File: config.mk
export PLATFORM = ihp-sg13g2
export DESIGN_NAME = fpu_addsub_sched_flat
export DESIGN_NICKNAME = d
export VERILOG_FILES = /design/src/rtl/fpu_ctrl_pkg.sv /design/src/rtl/fpu_addsub_sched_if.sv /design/src/rtl/fpu_addsub_sched_rr_arbiter.sv /design/src/rtl/fpu_addsub_sched.sv /design/src/flat_wrapper.sv
export SDC_FILE = /design/constraint.sdc
export NUM_CORES = 1
export LEC_CHECK = 0
export ABC_AREA = 1
export BUFFER_PORTS_ARGS = -buffer_cell sg13g2_buf_4
export CAP_MARGIN = 20
export CORE_AREA = 30 30 217 220
export DETAILED_ROUTE_END_ITERATION = 16
export DIE_AREA = 0 0 247 250
export PLACE_DENSITY = 0.71
export SYNTH_ARGS = -nofsm -noshare
export SYNTH_HDL_FRONTEND = slang
export SYNTH_SLANG_ARGS = --single-unit
export TNS_END_PERCENT = 5
File: constraint.sdc
create_clock -name clock -period 3.15 [get_ports clock]
set_clock_uncertainty 0.1 [all_clocks]
set_input_delay 0.315 -clock clock [delete_from_list [all_inputs] [get_ports clock]]
set_output_delay 0.315 -clock clock [all_outputs]
set_load 0.01 [all_outputs]
File: src/rtl/fpu_ctrl_pkg.sv
// Shared types and constants for the FP32 add/sub scheduler slice.
package fpu_ctrl_pkg;

    localparam int FP32_W = 32;

    localparam logic OP_ADD = 1'b0;
    localparam logic OP_SUB = 1'b1;

    typedef enum logic [1:0] {
        IDLE  = 2'd0,
        ISSUE = 2'd1,
        WAIT  = 2'd2,
        DONE  = 2'd3
    } sched_state_e;

endpackage

File: src/rtl/fpu_addsub_sched_if.sv
// Connection between the scheduler and the single shared FP32 add/sub unit.
interface fpu_addsub_sched_if;
    import fpu_ctrl_pkg::*;

    logic              fpu_start;
    logic              fpu_op;
    logic [FP32_W-1:0] fpu_a;
    logic [FP32_W-1:0] fpu_b;
    logic              fpu_busy;
    logic              fpu_ready;
    logic [FP32_W-1:0] fpu_data;

    modport master (
        output fpu_start, fpu_op, fpu_a, fpu_b,
        input  fpu_busy, fpu_ready, fpu_data
    );

    modport slave (
        input  fpu_start, fpu_op, fpu_a, fpu_b,
        output fpu_busy, fpu_ready, fpu_data
    );

endinterface

File: src/rtl/fpu_addsub_sched_rr_arbiter.sv
// Combinational round-robin pick: first active request at or above the pointer, wrapping.
module rr_arbiter #(
    parameter int N_REQ = 4,
    parameter int IDX_W = $clog2(N_REQ)
) (
    input  logic [N_REQ-1:0] req,
    input  logic [IDX_W-1:0] ptr,
    output logic [IDX_W-1:0] grant_idx,
    output logic             any_valid
);

    logic [IDX_W-1:0] probe;

    always_comb begin
        grant_idx = '0;
        any_valid = 1'b0;
        probe     = ptr;
        for (int k = 0; k < N_REQ; k++) begin
            if (!any_valid && req[probe]) begin
                any_valid = 1'b1;
                grant_idx = probe;
            end
            probe = (probe == IDX_W'(N_REQ - 1)) ? '0 : probe + 1'b1;
        end
    end

endmodule

File: src/rtl/fpu_addsub_sched.sv
// Round-robin scheduler sharing one FP32 add/sub unit among N_REQ requesters, with abort watchdog.
module fpu_addsub_sched
    import fpu_ctrl_pkg::*;
#(
    parameter int N_REQ       = 4,
    parameter int TIMEOUT_CYC = 32,
    parameter int IDX_W       = $clog2(N_REQ)
) (
    input  logic                    clock,
    input  logic                    reset,
    input  logic [N_REQ-1:0]        req_valid,
    input  logic [N_REQ-1:0]        req_op,
    input  logic [FP32_W*N_REQ-1:0] req_a,
    input  logic [FP32_W*N_REQ-1:0] req_b,
    output logic [N_REQ-1:0]        req_ack,
    output logic                    rsp_valid,
    output logic [IDX_W-1:0]        rsp_id,
    output logic [FP32_W-1:0]       rsp_data,
    output logic                    rsp_err,
    output logic                    sched_busy,
    output logic [7:0]              timeout_cnt,
    fpu_addsub_sched_if.master      fpu
);

    localparam int WD_W = $clog2(TIMEOUT_CYC);

    logic [N_REQ-1:0][FP32_W-1:0] req_a_arr;
    logic [N_REQ-1:0][FP32_W-1:0] req_b_arr;
    logic [IDX_W-1:0]             grant_idx;
    logic                         any_valid;
    logic                         unused_busy;

    sched_state_e      state_q, state_d;
    logic [IDX_W-1:0]  ptr_q, ptr_d, idx_q, idx_d, rsp_id_q, rsp_id_d;
    logic              op_q, op_d, fpu_start_q, fpu_start_d;
    logic [FP32_W-1:0] a_q, a_d, b_q, b_d, rsp_data_q, rsp_data_d;
    logic [WD_W-1:0]   wd_q, wd_d;
    logic [N_REQ-1:0]  req_ack_q, req_ack_d;
    logic              rsp_valid_q, rsp_valid_d, rsp_err_q, rsp_err_d;
    logic              sched_busy_q, sched_busy_d;
    logic [7:0]        timeout_cnt_q, timeout_cnt_d;

    assign req_a_arr   = req_a;
    assign req_b_arr   = req_b;
    assign unused_busy = fpu.fpu_busy;

    rr_arbiter #(.N_REQ(N_REQ), .IDX_W(IDX_W)) u_arb (
        .req       (req_valid),
        .ptr       (ptr_q),
        .grant_idx (grant_idx),
        .any_valid (any_valid)
    );

    // Holding regs drive the unit directly so its operands stay frozen until the result returns.
    always_comb begin
        state_d       = state_q;
        ptr_d         = ptr_q;
        idx_d         = idx_q;
        op_d          = op_q;
        a_d           = a_q;
        b_d           = b_q;
        wd_d          = wd_q;
        req_ack_d     = '0;
        fpu_start_d   = 1'b0;
        rsp_valid_d   = 1'b0;
        rsp_id_d      = rsp_id_q;
        rsp_data_d    = rsp_data_q;
        rsp_err_d     = rsp_err_q;
        timeout_cnt_d = timeout_cnt_q;
        case (state_q)
            IDLE: begin
                if (any_valid) begin
                    idx_d                = grant_idx;
                    op_d                 = req_op[grant_idx];
                    a_d                  = req_a_arr[grant_idx];
                    b_d                  = req_b_arr[grant_idx];
                    req_ack_d[grant_idx] = 1'b1;
                    fpu_start_d          = 1'b1;
                    state_d              = ISSUE;
                end
            end
            ISSUE: begin
                wd_d    = '0;
                state_d = WAIT;
            end
            WAIT: begin
                if (fpu.fpu_ready) begin
                    rsp_data_d  = fpu.fpu_data;
                    rsp_err_d   = 1'b0;
                    rsp_id_d    = idx_q;
                    rsp_valid_d = 1'b1;
                    state_d     = DONE;
                end else if (wd_q == WD_W'(TIMEOUT_CYC - 1)) begin
                    rsp_data_d  = '0;
                    rsp_err_d   = 1'b1;
                    rsp_id_d    = idx_q;
                    rsp_valid_d = 1'b1;
                    state_d     = DONE;
                    if (timeout_cnt_q != 8'hFF) begin
                        timeout_cnt_d = timeout_cnt_q + 8'd1;
                    end
                end else begin
                    wd_d = wd_q + 1'b1;
                end
            end
            DONE: begin
                ptr_d   = (idx_q == IDX_W'(N_REQ - 1)) ? '0 : idx_q + 1'b1;
                state_d = IDLE;
            end
            default: state_d = IDLE;
        endcase
        sched_busy_d = (state_d != IDLE);
    end

    always_ff @(posedge clock or posedge reset) begin
        if (reset) begin
            state_q       <= IDLE;
            ptr_q         <= '0;
            idx_q         <= '0;
            op_q          <= 1'b0;
            a_q           <= '0;
            b_q           <= '0;
            wd_q          <= '0;
            req_ack_q     <= '0;
            fpu_start_q   <= 1'b0;
            rsp_valid_q   <= 1'b0;
            rsp_id_q      <= '0;
            rsp_data_q    <= '0;
            rsp_err_q     <= 1'b0;
            sched_busy_q  <= 1'b0;
            timeout_cnt_q <= '0;
        end else begin
            state_q       <= state_d;
            ptr_q         <= ptr_d;
            idx_q         <= idx_d;
            op_q          <= op_d;
            a_q           <= a_d;
            b_q           <= b_d;
            wd_q          <= wd_d;
            req_ack_q     <= req_ack_d;
            fpu_start_q   <= fpu_start_d;
            rsp_valid_q   <= rsp_valid_d;
            rsp_id_q      <= rsp_id_d;
            rsp_data_q    <= rsp_data_d;
            rsp_err_q     <= rsp_err_d;
            sched_busy_q  <= sched_busy_d;
            timeout_cnt_q <= timeout_cnt_d;
        end
    end

    assign req_ack       = req_ack_q;
    assign rsp_valid     = rsp_valid_q;
    assign rsp_id        = rsp_id_q;
    assign rsp_data      = rsp_data_q;
    assign rsp_err       = rsp_err_q;
    assign sched_busy    = sched_busy_q;
    assign timeout_cnt   = timeout_cnt_q;
    assign fpu.fpu_start = fpu_start_q;
    assign fpu.fpu_op    = op_q;
    assign fpu.fpu_a     = a_q;
    assign fpu.fpu_b     = b_q;

endmodule

File: src/flat_wrapper.sv
// flat-port wrapper written by rule: the top's interface ports become plain ports
module fpu_addsub_sched_flat import fpu_ctrl_pkg::*;
#(
    parameter int N_REQ       = 4,
    parameter int TIMEOUT_CYC = 32,
    parameter int IDX_W       = $clog2(N_REQ)
)
  (clock, reset, req_valid, req_op, req_a, req_b, req_ack, rsp_valid, rsp_id, rsp_data, rsp_err, sched_busy, timeout_cnt, fpu_fpu_start, fpu_fpu_op, fpu_fpu_a, fpu_fpu_b, fpu_fpu_busy, fpu_fpu_ready, fpu_fpu_data);
  fpu_addsub_sched_if fpu_i ();
  input  logic clock;
  input  logic reset;
  input  logic [N_REQ-1:0] req_valid;
  input  logic [N_REQ-1:0] req_op;
  input  logic [FP32_W*N_REQ-1:0] req_a;
  input  logic [FP32_W*N_REQ-1:0] req_b;
  output logic [N_REQ-1:0] req_ack;
  output logic rsp_valid;
  output logic [IDX_W-1:0] rsp_id;
  output logic [FP32_W-1:0] rsp_data;
  output logic rsp_err;
  output logic sched_busy;
  output logic [7:0] timeout_cnt;
  output wire logic [$bits(fpu_i.fpu_start)-1:0] fpu_fpu_start;
  output wire logic [$bits(fpu_i.fpu_op)-1:0] fpu_fpu_op;
  output wire logic [$bits(fpu_i.fpu_a)-1:0] fpu_fpu_a;
  output wire logic [$bits(fpu_i.fpu_b)-1:0] fpu_fpu_b;
  input wire logic [$bits(fpu_i.fpu_busy)-1:0] fpu_fpu_busy;
  input wire logic [$bits(fpu_i.fpu_ready)-1:0] fpu_fpu_ready;
  input wire logic [$bits(fpu_i.fpu_data)-1:0] fpu_fpu_data;
  assign fpu_fpu_start = fpu_i.fpu_start;
  assign fpu_fpu_op = fpu_i.fpu_op;
  assign fpu_fpu_a = fpu_i.fpu_a;
  assign fpu_fpu_b = fpu_i.fpu_b;
  assign fpu_i.fpu_busy = fpu_fpu_busy;
  assign fpu_i.fpu_ready = fpu_fpu_ready;
  assign fpu_i.fpu_data = fpu_fpu_data;
  fpu_addsub_sched #(.N_REQ(N_REQ), .TIMEOUT_CYC(TIMEOUT_CYC), .IDX_W(IDX_W)) u_core (.clock(clock), .reset(reset), .req_valid(req_valid), .req_op(req_op), .req_a(req_a), .req_b(req_b), .req_ack(req_ack), .rsp_valid(rsp_valid), .rsp_id(rsp_id), .rsp_data(rsp_data), .rsp_err(rsp_err), .sched_busy(sched_busy), .timeout_cnt(timeout_cnt), .fpu(fpu_i));
endmodule
File: ihp-sg13g2_excerpts/config.mk
# From ihp-sg13g2/config.mk (excerpt)
# A value set with ?= is a default, which the design's own settings replace.
export DONT_USE_CELLS += \
sg13g2_lgcp_1 \
sg13g2_sighold \
sg13g2_slgcp_1 \
sg13g2_dfrbp_2
export CORE_MARGIN ?= 17.5
export PLACE_DENSITY ?= 0.65
export MIN_ROUTING_LAYER    ?= Metal2
export MAX_ROUTING_LAYER    ?= Metal5
File: ihp-sg13g2_excerpts/tech.lef
# From ihp-sg13g2/lef/sg13g2_tech.lef (excerpt)
LAYER Metal2
  TYPE ROUTING ;
  DIRECTION VERTICAL ;
  PITCH 0.48 ;
  WIDTH 0.20 ;
END Metal2
LAYER Metal3
  TYPE ROUTING ;
  DIRECTION HORIZONTAL ;
  PITCH 0.42 ;
  WIDTH 0.20 ;
END Metal3
LAYER Metal4
  TYPE ROUTING ;
  DIRECTION VERTICAL ;
  PITCH 0.48 ;
  WIDTH 0.20 ;
END Metal4
LAYER Metal5
  TYPE ROUTING ;
  DIRECTION HORIZONTAL ;
  PITCH 0.42 ;
  WIDTH 0.20 ;
END Metal5
# From ihp-sg13g2/lef/sg13g2_stdcell.lef (excerpt)
SITE CoreSite
  CLASS CORE ;
  SIZE 0.48 BY 3.78 ;
END CoreSite
File: ihp-sg13g2_excerpts/setRC.tcl
# From ihp-sg13g2/setRC.tcl (excerpt)
# kohm/um and pF/um, for estimates until the routed wires are extracted.
set_layer_rc -layer Metal2 -resistance 2.53519E-03 -capacitance 1.69121E-04
set_layer_rc -layer Metal3 -resistance 1.54329E-03 -capacitance 1.82832E-04
set_layer_rc -layer Metal4 -resistance 6.31424E-04 -capacitance 1.66454E-04
set_layer_rc -layer Metal5 -resistance 6.84051E-04 -capacitance 8.57431E-05
set_wire_rc -signal -resistance 2.07259E-03 -capacitance 1.73072E-04
set_wire_rc -clock -resistance 2.48603E-03 -capacitance 1.44812E-04
File: ihp-sg13g2_excerpts/cells.lib
/* Parts of the Liberty data used for synthesis and timing (excerpt, values as in the source).
   Cells: for some kinds of gate, the type with the most instances after synthesis. It also covers
   part of the worst setup path after layout. Delay tables are given for some arcs of that path. The
   other tables are samples, cut to their first index points. Other cells, attributes and tables are
   omitted. */
/* ihp-sg13g2/lib/sg13g2_stdcell_typ_1p20V_25C.lib */
library (sg13g2_stdcell_typ_1p20V_25C) {
  delay_model : table_lookup;
  capacitive_load_unit (1,pf);
  leakage_power_unit : "1pW";
  time_unit : "1ns";
  voltage_unit : "1V";
  input_threshold_pct_fall : 50;
  input_threshold_pct_rise : 50;
  nom_temperature : 25;
  nom_voltage : 1.2;
  output_threshold_pct_fall : 50;
  output_threshold_pct_rise : 50;
  slew_lower_threshold_pct_fall : 20;
  slew_lower_threshold_pct_rise : 20;
  slew_upper_threshold_pct_fall : 80;
  slew_upper_threshold_pct_rise : 80;
  operating_conditions (sg13g2_stdcell_typ_1p20V_25C) {
    process : 1;
    temperature : 25;
    voltage : 1.2;
  }
  lu_table_template (TIMING_DELAY_7x7ds1) {
    variable_1 : input_net_transition;
    variable_2 : total_output_net_capacitance;
  }
  power_lut_template (passive_POWER_7x1ds1) {
    variable_1 : input_transition_time;
  }
  cell (sg13g2_dfrbpq_1) {
    area : 48.9888;
    cell_leakage_power : 510.516;
    pin (Q) {
      direction : "output";
      function : "IQ";
      max_capacitance : 0.3;
    }
    pin (CLK) {
      direction : "input";
      capacitance : 0.00276968;
      internal_power () {
        rise_power (passive_POWER_7x1ds1) {
          index_1 ("0.0186, 0.0966, 0.174");
          values ( \
            "0.0110468, 0.0106605, 0.0106869" \
          );
        }
      }
    }
    pin (D) {
      direction : "input";
      capacitance : 0.00141962;
    }
    pin (RESET_B) {
      direction : "input";
      capacitance : 0.00508666;
    }
    ff (IQ,IQN) {
      clear : "RESET_B'";
      clocked_on : "CLK";
      next_state : "D";
    }
  }
  cell (sg13g2_inv_1) {
    area : 5.4432;
    cell_leakage_power : 63.0032;
    pin (Y) {
      direction : "output";
      function : "!(A)";
      max_capacitance : 0.3;
    }
    pin (A) {
      direction : "input";
      capacitance : 0.00286745;
    }
  }
  cell (sg13g2_inv_4) {
    area : 10.8864;
    pin (Y) {
      direction : "output";
      function : "!(A)";
      max_capacitance : 1.2;
      timing () {
        related_pin : "A";
        timing_sense : negative_unate;
        timing_type : combinational;
        cell_fall (TIMING_DELAY_7x7ds1) {
          index_1 ("0.0186, 0.0966, 0.174, 0.3294, 0.6408, 1.263, 2.5074");
          index_2 ("0.001, 0.0936, 0.156, 0.2592, 0.432, 0.72, 1.2");
          values ( \
            "0.0162646, 0.0721143, 0.106943, 0.164463, 0.260761, 0.421334, 0.688736", \
            "0.0319803, 0.117677, 0.155566, 0.214491, 0.310953, 0.471342, 0.73874", \
            "0.0399339, 0.151627, 0.196367, 0.260684, 0.359729, 0.520436, 0.787565", \
            "0.0498548, 0.202455, 0.260076, 0.338028, 0.4494, 0.616963, 0.884761", \
            "0.0632911, 0.277363, 0.355427, 0.458509, 0.59727, 0.791468, 1.07765", \
            "0.0809626, 0.381209, 0.492814, 0.63427, 0.822692, 1.06998, 1.41155", \
            "0.10351, 0.516585, 0.67809, 0.883321, 1.14304, 1.48649, 1.93155" \
          );
        }
      }
    }
    pin (A) {
      direction : "input";
      capacitance : 0.0112211;
    }
  }
  cell (sg13g2_nand2_1) {
    area : 7.2576;
    cell_leakage_power : 81.2456;
    pin (Y) {
      direction : "output";
      function : "!(A*B)";
      max_capacitance : 0.3;
      timing () {
        related_pin : "A";
        timing_sense : negative_unate;
        timing_type : combinational;
        cell_fall (TIMING_DELAY_7x7ds1) {
          index_1 ("0.0186, 0.0966, 0.174, 0.3294, 0.6408, 1.263, 2.5074");
          index_2 ("0.001, 0.0234, 0.039, 0.0648, 0.108, 0.18, 0.3");
          values ( \
            "0.0301493, 0.124142, 0.187883, 0.29313, 0.469409, 0.762919, 1.25192", \
            "0.0529312, 0.165599, 0.230177, 0.335584, 0.511926, 0.805905, 1.2946", \
            "0.0657727, 0.201198, 0.27019, 0.377409, 0.55381, 0.84744, 1.33675", \
            "0.083334, 0.257155, 0.338092, 0.455491, 0.636576, 0.930417, 1.41947", \
            "0.108238, 0.339725, 0.442995, 0.58445, 0.789091, 1.09727, 1.58804", \
            "0.142924, 0.458353, 0.594399, 0.778627, 1.03151, 1.38982, 1.91688", \
            "0.191579, 0.617376, 0.80621, 1.05328, 1.38733, 1.84044, 2.47157" \
          );
        }
      }
    }
    pin (A) {
      direction : "input";
      capacitance : 0.00288593;
    }
    pin (B) {
      direction : "input";
      capacitance : 0.00297812;
    }
  }
  cell (sg13g2_nor2b_1) {
    area : 9.072;
    cell_leakage_power : 130.258;
    pin (Y) {
      direction : "output";
      function : "!(A+!B_N)";
      max_capacitance : 0.3;
    }
    pin (A) {
      direction : "input";
      capacitance : 0.00292348;
    }
    pin (B_N) {
      direction : "input";
      capacitance : 0.00226593;
    }
  }
}
# Use of the excerpt's cells after synthesis
[synth_cells_by_type]
columns = ["cell", "count", "area_um2"]
rows = [
  ["nand2_1", 203, 1473.3],
  ["dfrbpq_1", 126, 6172.6],
  ["nor2b_1", 99, 898.1],
  ["inv_1", 63, 342.9],
  ["inv_4", 2, 21.8],
  ["types not in the excerpt (23)", 503, 4813.5],
  ["total", 996, 13722.2],
]

# Slew, load and delay along the final worst setup path
# Loads are pin plus wire capacitance. Wire resistance can move a delay away from a plain table lookup.
[layout_path_start]
kind = "register to register"
launch_clock_arrival_ns = 0.3631
[layout_arcs]
columns = ["cell", "arc", "edges", "wire_delay_in_ns", "input_transition_ns", "fanout", "load_cap_pF", "cell_delay_ns"]
rows = [
  ["dfrbpq_1", "CLK->Q", "rise->rise", 0.0000, 0.0214, 5, 0.0270, 0.2326],
  ["buf_1", "A->X", "rise->rise", 0.0005, 0.1154, 8, 0.0397, 0.1996],
  ["inv_4", "A->Y", "rise->fall", 0.0007, 0.1670, 8, 0.0338, 0.0777],
  ["nand2_1", "A->Y", "fall->rise", 0.0004, 0.0566, 2, 0.0072, 0.0535],
  ["nand2_1", "A->Y", "rise->fall", 0.0000, 0.0444, 3, 0.0119, 0.0865],
  ["inv_1", "A->Y", "fall->rise", 0.0001, 0.0806, 1, 0.0033, 0.0443],
  ["nand2_1", "A->Y", "rise->fall", 0.0000, 0.0336, 3, 0.0126, 0.0848],
  ["nand3_1", "B->Y", "fall->rise", 0.0002, 0.0824, 2, 0.0072, 0.0730],
  ["nand3_1", "A->Y", "rise->fall", 0.0001, 0.0556, 7, 0.0408, 0.3009],
  ["buf_2", "A->X", "fall->fall", 0.0009, 0.3479, 8, 0.0406, 0.2170],
  ["buf_1", "A->X", "fall->fall", 0.0015, 0.0830, 7, 0.0330, 0.1574],
  ["buf_1", "A->X", "fall->fall", 0.0006, 0.1079, 8, 0.0367, 0.1748],
  ["buf_1", "A->X", "fall->fall", 0.0003, 0.1192, 8, 0.0383, 0.1816],
  ["nand3_1", "C->Y", "fall->rise", 0.0004, 0.1242, 1, 0.0035, 0.0774],
  ["nand3_1", "C->Y", "rise->fall", 0.0000, 0.0540, 1, 0.0087, 0.1160],
  ["nor2b_1", "A->Y", "fall->rise", 0.0001, 0.0943, 1, 0.0105, 0.1188],
  ["nor2_2", "B->Y", "rise->fall", 0.0002, 0.1109, 1, 0.0028, 0.0445],
]
[layout_path_end]
arrival_ns = 2.6092
t_required_ns = 3.2926
slack_ns = 0.6834

==> results.yml <==
floorplan:
  io_pins: 415
  floorplan.initialDensity: 0.389
  die_x_um: 247
  die_h_um: 250
  rows: 50
  n_tap_cell: 0
  die_area_sq_mm: 0.0618
  fp.coreArea_sq_mm: 0.0353
global_route:
  grt_max_degree: 17
  grt_pass1_wl_um: 70500
  grt_pass1_vias: 8967
  antenna_found_initial: 0
  grt-ovfl-total: 0
  track_usage: 0.104
route:
  drt_pass1_iterations: 5
  via_count: 8316
  drt_wl_total_um: 49100
  drtIter0Drc: 488
  drc: 0
  vias_per_cell: 5.47
  post_drt_wl_per_cell_um: 32.3
  ant_nets: 0
layout:
  layout-drive-gt1-share: 0.324
  multiInputGateArea_sq_mm: 0.00630
  final_nets: 1821
  n_fill_cell: 1862
  seq_area_sq_mm: 0.00617
  antenna_cells: 0
  mostFrequentLayoutCell: "buf_4"
  final_cell_mix: "413 x buf_4, 203 x nand2_1, 165 x nand3_1"
  area_delta_synth_final_pct: 56.6
clock_network:
  htree_num_levels: 5
  cts_root_buf: "buf_8"
  cts_tree: "built"
  clock-sinks: 126
  numCtsBuffers: 49
  clock_latency_ps: 360
  postCtsSetupBuffers: 0
  clkSlewWorstSetupHoldPaths_ps: 20
  cts_buffer_depth: 3
timing:
  setup_violations: 0
  setup_tns_ps: 0
  hold_violations: 0
  period_needed_ps: 2470
  slew_viol_final: 0
  worst_pin_slew_ps: 348
  rsz0062_at_grt: "no"
  max_freq_ghz: 0.405
  post-route-period-util: 0.783
  drv_fanout: 1
  max_slew_margin: 0.861
synthesis:
  syn_inst: 996
  syn_area_sq_mm: 0.0137
  synthFlopType: "dfrbpq_1"
  synth_fp_nets: 1296
  ys_seq_area_frac: 0.450
  syn_avg_cell_area_sq_um: 13.8
  yosys_register_bits: 126
  ys_types: 28
  yosys_warnings: 1
critical_path:
  startpoint: "u_core.ptr_q[0]"
  cp_max_fo: 8
  cp-start-kind: "flip-flop"
  cp.required_ps: 3290
  crit_end: "u_core.fpu.fpu_a[14]"
  regToRegStartpoint: "u_core.ptr_q[0]"
  crit_type: "reg -> reg"
  worstPathArrival_ps: 2610
  r2r_cells: 16
  reg2reg_to: "u_core.fpu.fpu_a[14]"
  rrSetupSlack_ps: 680
  cp-end-kind: "flip-flop"
place:
  port_buffers: 413
  detailed_place_hpwl_um: 41500
  place.gp.congestion: 0.642
min_path:
  worstHoldPathType: "in -> reg"
status:
  status: "finished, violations left"
  violations: "fanout limit"
job:
  drv_cap: 0
## metal layers
layer,vias to the layer above,track usage,wire length (um)
Metal1,4347,-,-
Metal2,3826,0.234,23400
Metal3,141,0.184,24600
Metal4,2,0.00240,1170
Metal5,-,0,1
## registers in the layout, indices dropped and copies added, names as in the netlist, 2 cells and up
signal	cells
u_core.fpu.fpu_a	32
u_core.fpu.fpu_b	32
u_core.idx_q	2
u_core.ptr_q	2
u_core.req_ack	4
u_core.rsp_data	32
u_core.rsp_id	2
u_core.state_q	2
u_core.timeout_cnt	8
u_core.wd_q	5
## layout make-up
class,instances,area share
clock buffers,49,0.0700
clock inverters,2,0.000507
inverters,65,0.0170
multi-input cells,735,0.293
flip-flops and latches,126,0.287
repair buffers,544,0.332
## per-stage QoR
stage	instance area (sq um)	setup slack [ps]	hold slack, ps	util	cells
2_1_floorplan	13700	372	162	-	996
3_3_place_gp	19600	725	173	0.557	1450
3_5_place_dp	19600	705	179	0.557	1450
4_1_cts	21400	692	2.05	0.605	1513
5_1_grt	21500	452	3.74	0.609	1521
6_report	21500	683	29.2	0.609	1521
## synthesized netlist by cell type (2+ instances only)
| master | count | area [sq um] |
|---|---|---|
| o21ai_1 | 37 | 336 |
| nor3_1 | 42 | 381 |
| buf_1 | 24 | 174 |
| nor2b_1 | 99 | 898 |
| buf_2 | 23 | 209 |
| nand4_1 | 2 | 21.8 |
| buf_8 | 12 | 283 |
| buf_16 | 2 | 90.7 |
| buf_4 | 9 | 131 |
| a22oi_1 | 2 | 21.7 |
| nand2_2 | 10 | 109 |
| nand3_1 | 165 | 1500 |
| dfrbpq_1 | 126 | 6170 |
| inv_1 | 63 | 343 |
| xor2_1 | 3 | 43.5 |
| xnor2_1 | 5 | 72.6 |
| a21oi_1 | 39 | 354 |
| inv_4 | 2 | 21.8 |
| nand2b_1 | 39 | 354 |
| nor2_1 | 69 | 501 |
| nand2_1 | 203 | 1470 |
| nor2_2 | 14 | 152 |
## repair_timing
action                                 CTS  global route
gates resized for setup                  0             0
endpoints found under the hold margin   12             8
hold buffers                            12             8
## critical path, stage by stage (launching register included)
cell	delay, ps
dfrbpq_1	230
buf_1	200
inv_4	80
nand2_1	50
nand2_1	90
inv_1	40
nand2_1	80
nand3_1	70
nand3_1	300
buf_2	220
buf_1	160
buf_1	170
buf_1	180
nand3_1	80
nand3_1	120
nor2b_1	120
nor2_2	40
## worst min-delay path by stage
stage                startpoint             endpoint  slack (ps)  cells after the start
6_report       fpu_fpu_data[30]  u_core.rsp_data[30]          30                      3
5_1_grt        fpu_fpu_data[15]  u_core.rsp_data[15]           4                      3
4_1_cts        fpu_fpu_data[14]  u_core.rsp_data[14]           2                      3
3_5_place_dp     u_core.wd_q[4]       u_core.wd_q[4]         180                      2
3_3_place_gp     u_core.wd_q[4]       u_core.wd_q[4]         170                      2
2_1_floorplan    u_core.wd_q[4]       u_core.wd_q[4]         160                      2
## kinds of logic (layout without fill, tap and decap cells)
| group | after synthesis | in the layout | synth area share |
|---|---|---|---|
| xor+xnor | 8 | 8 | 0.00846 |
| mux | 1 | 1 | 0.00132 |
| flops | 126 | 126 | 0.450 |
| buf+inv | 135 | 660 | 0.0912 |
| simple gates | 646 | 646 | 0.395 |
| compound gates | 80 | 80 | 0.0538 |
Power is left out: the tool's default activity adds up to more than one toggle a clock period on the data nets, which glitch-free logic cannot reach.
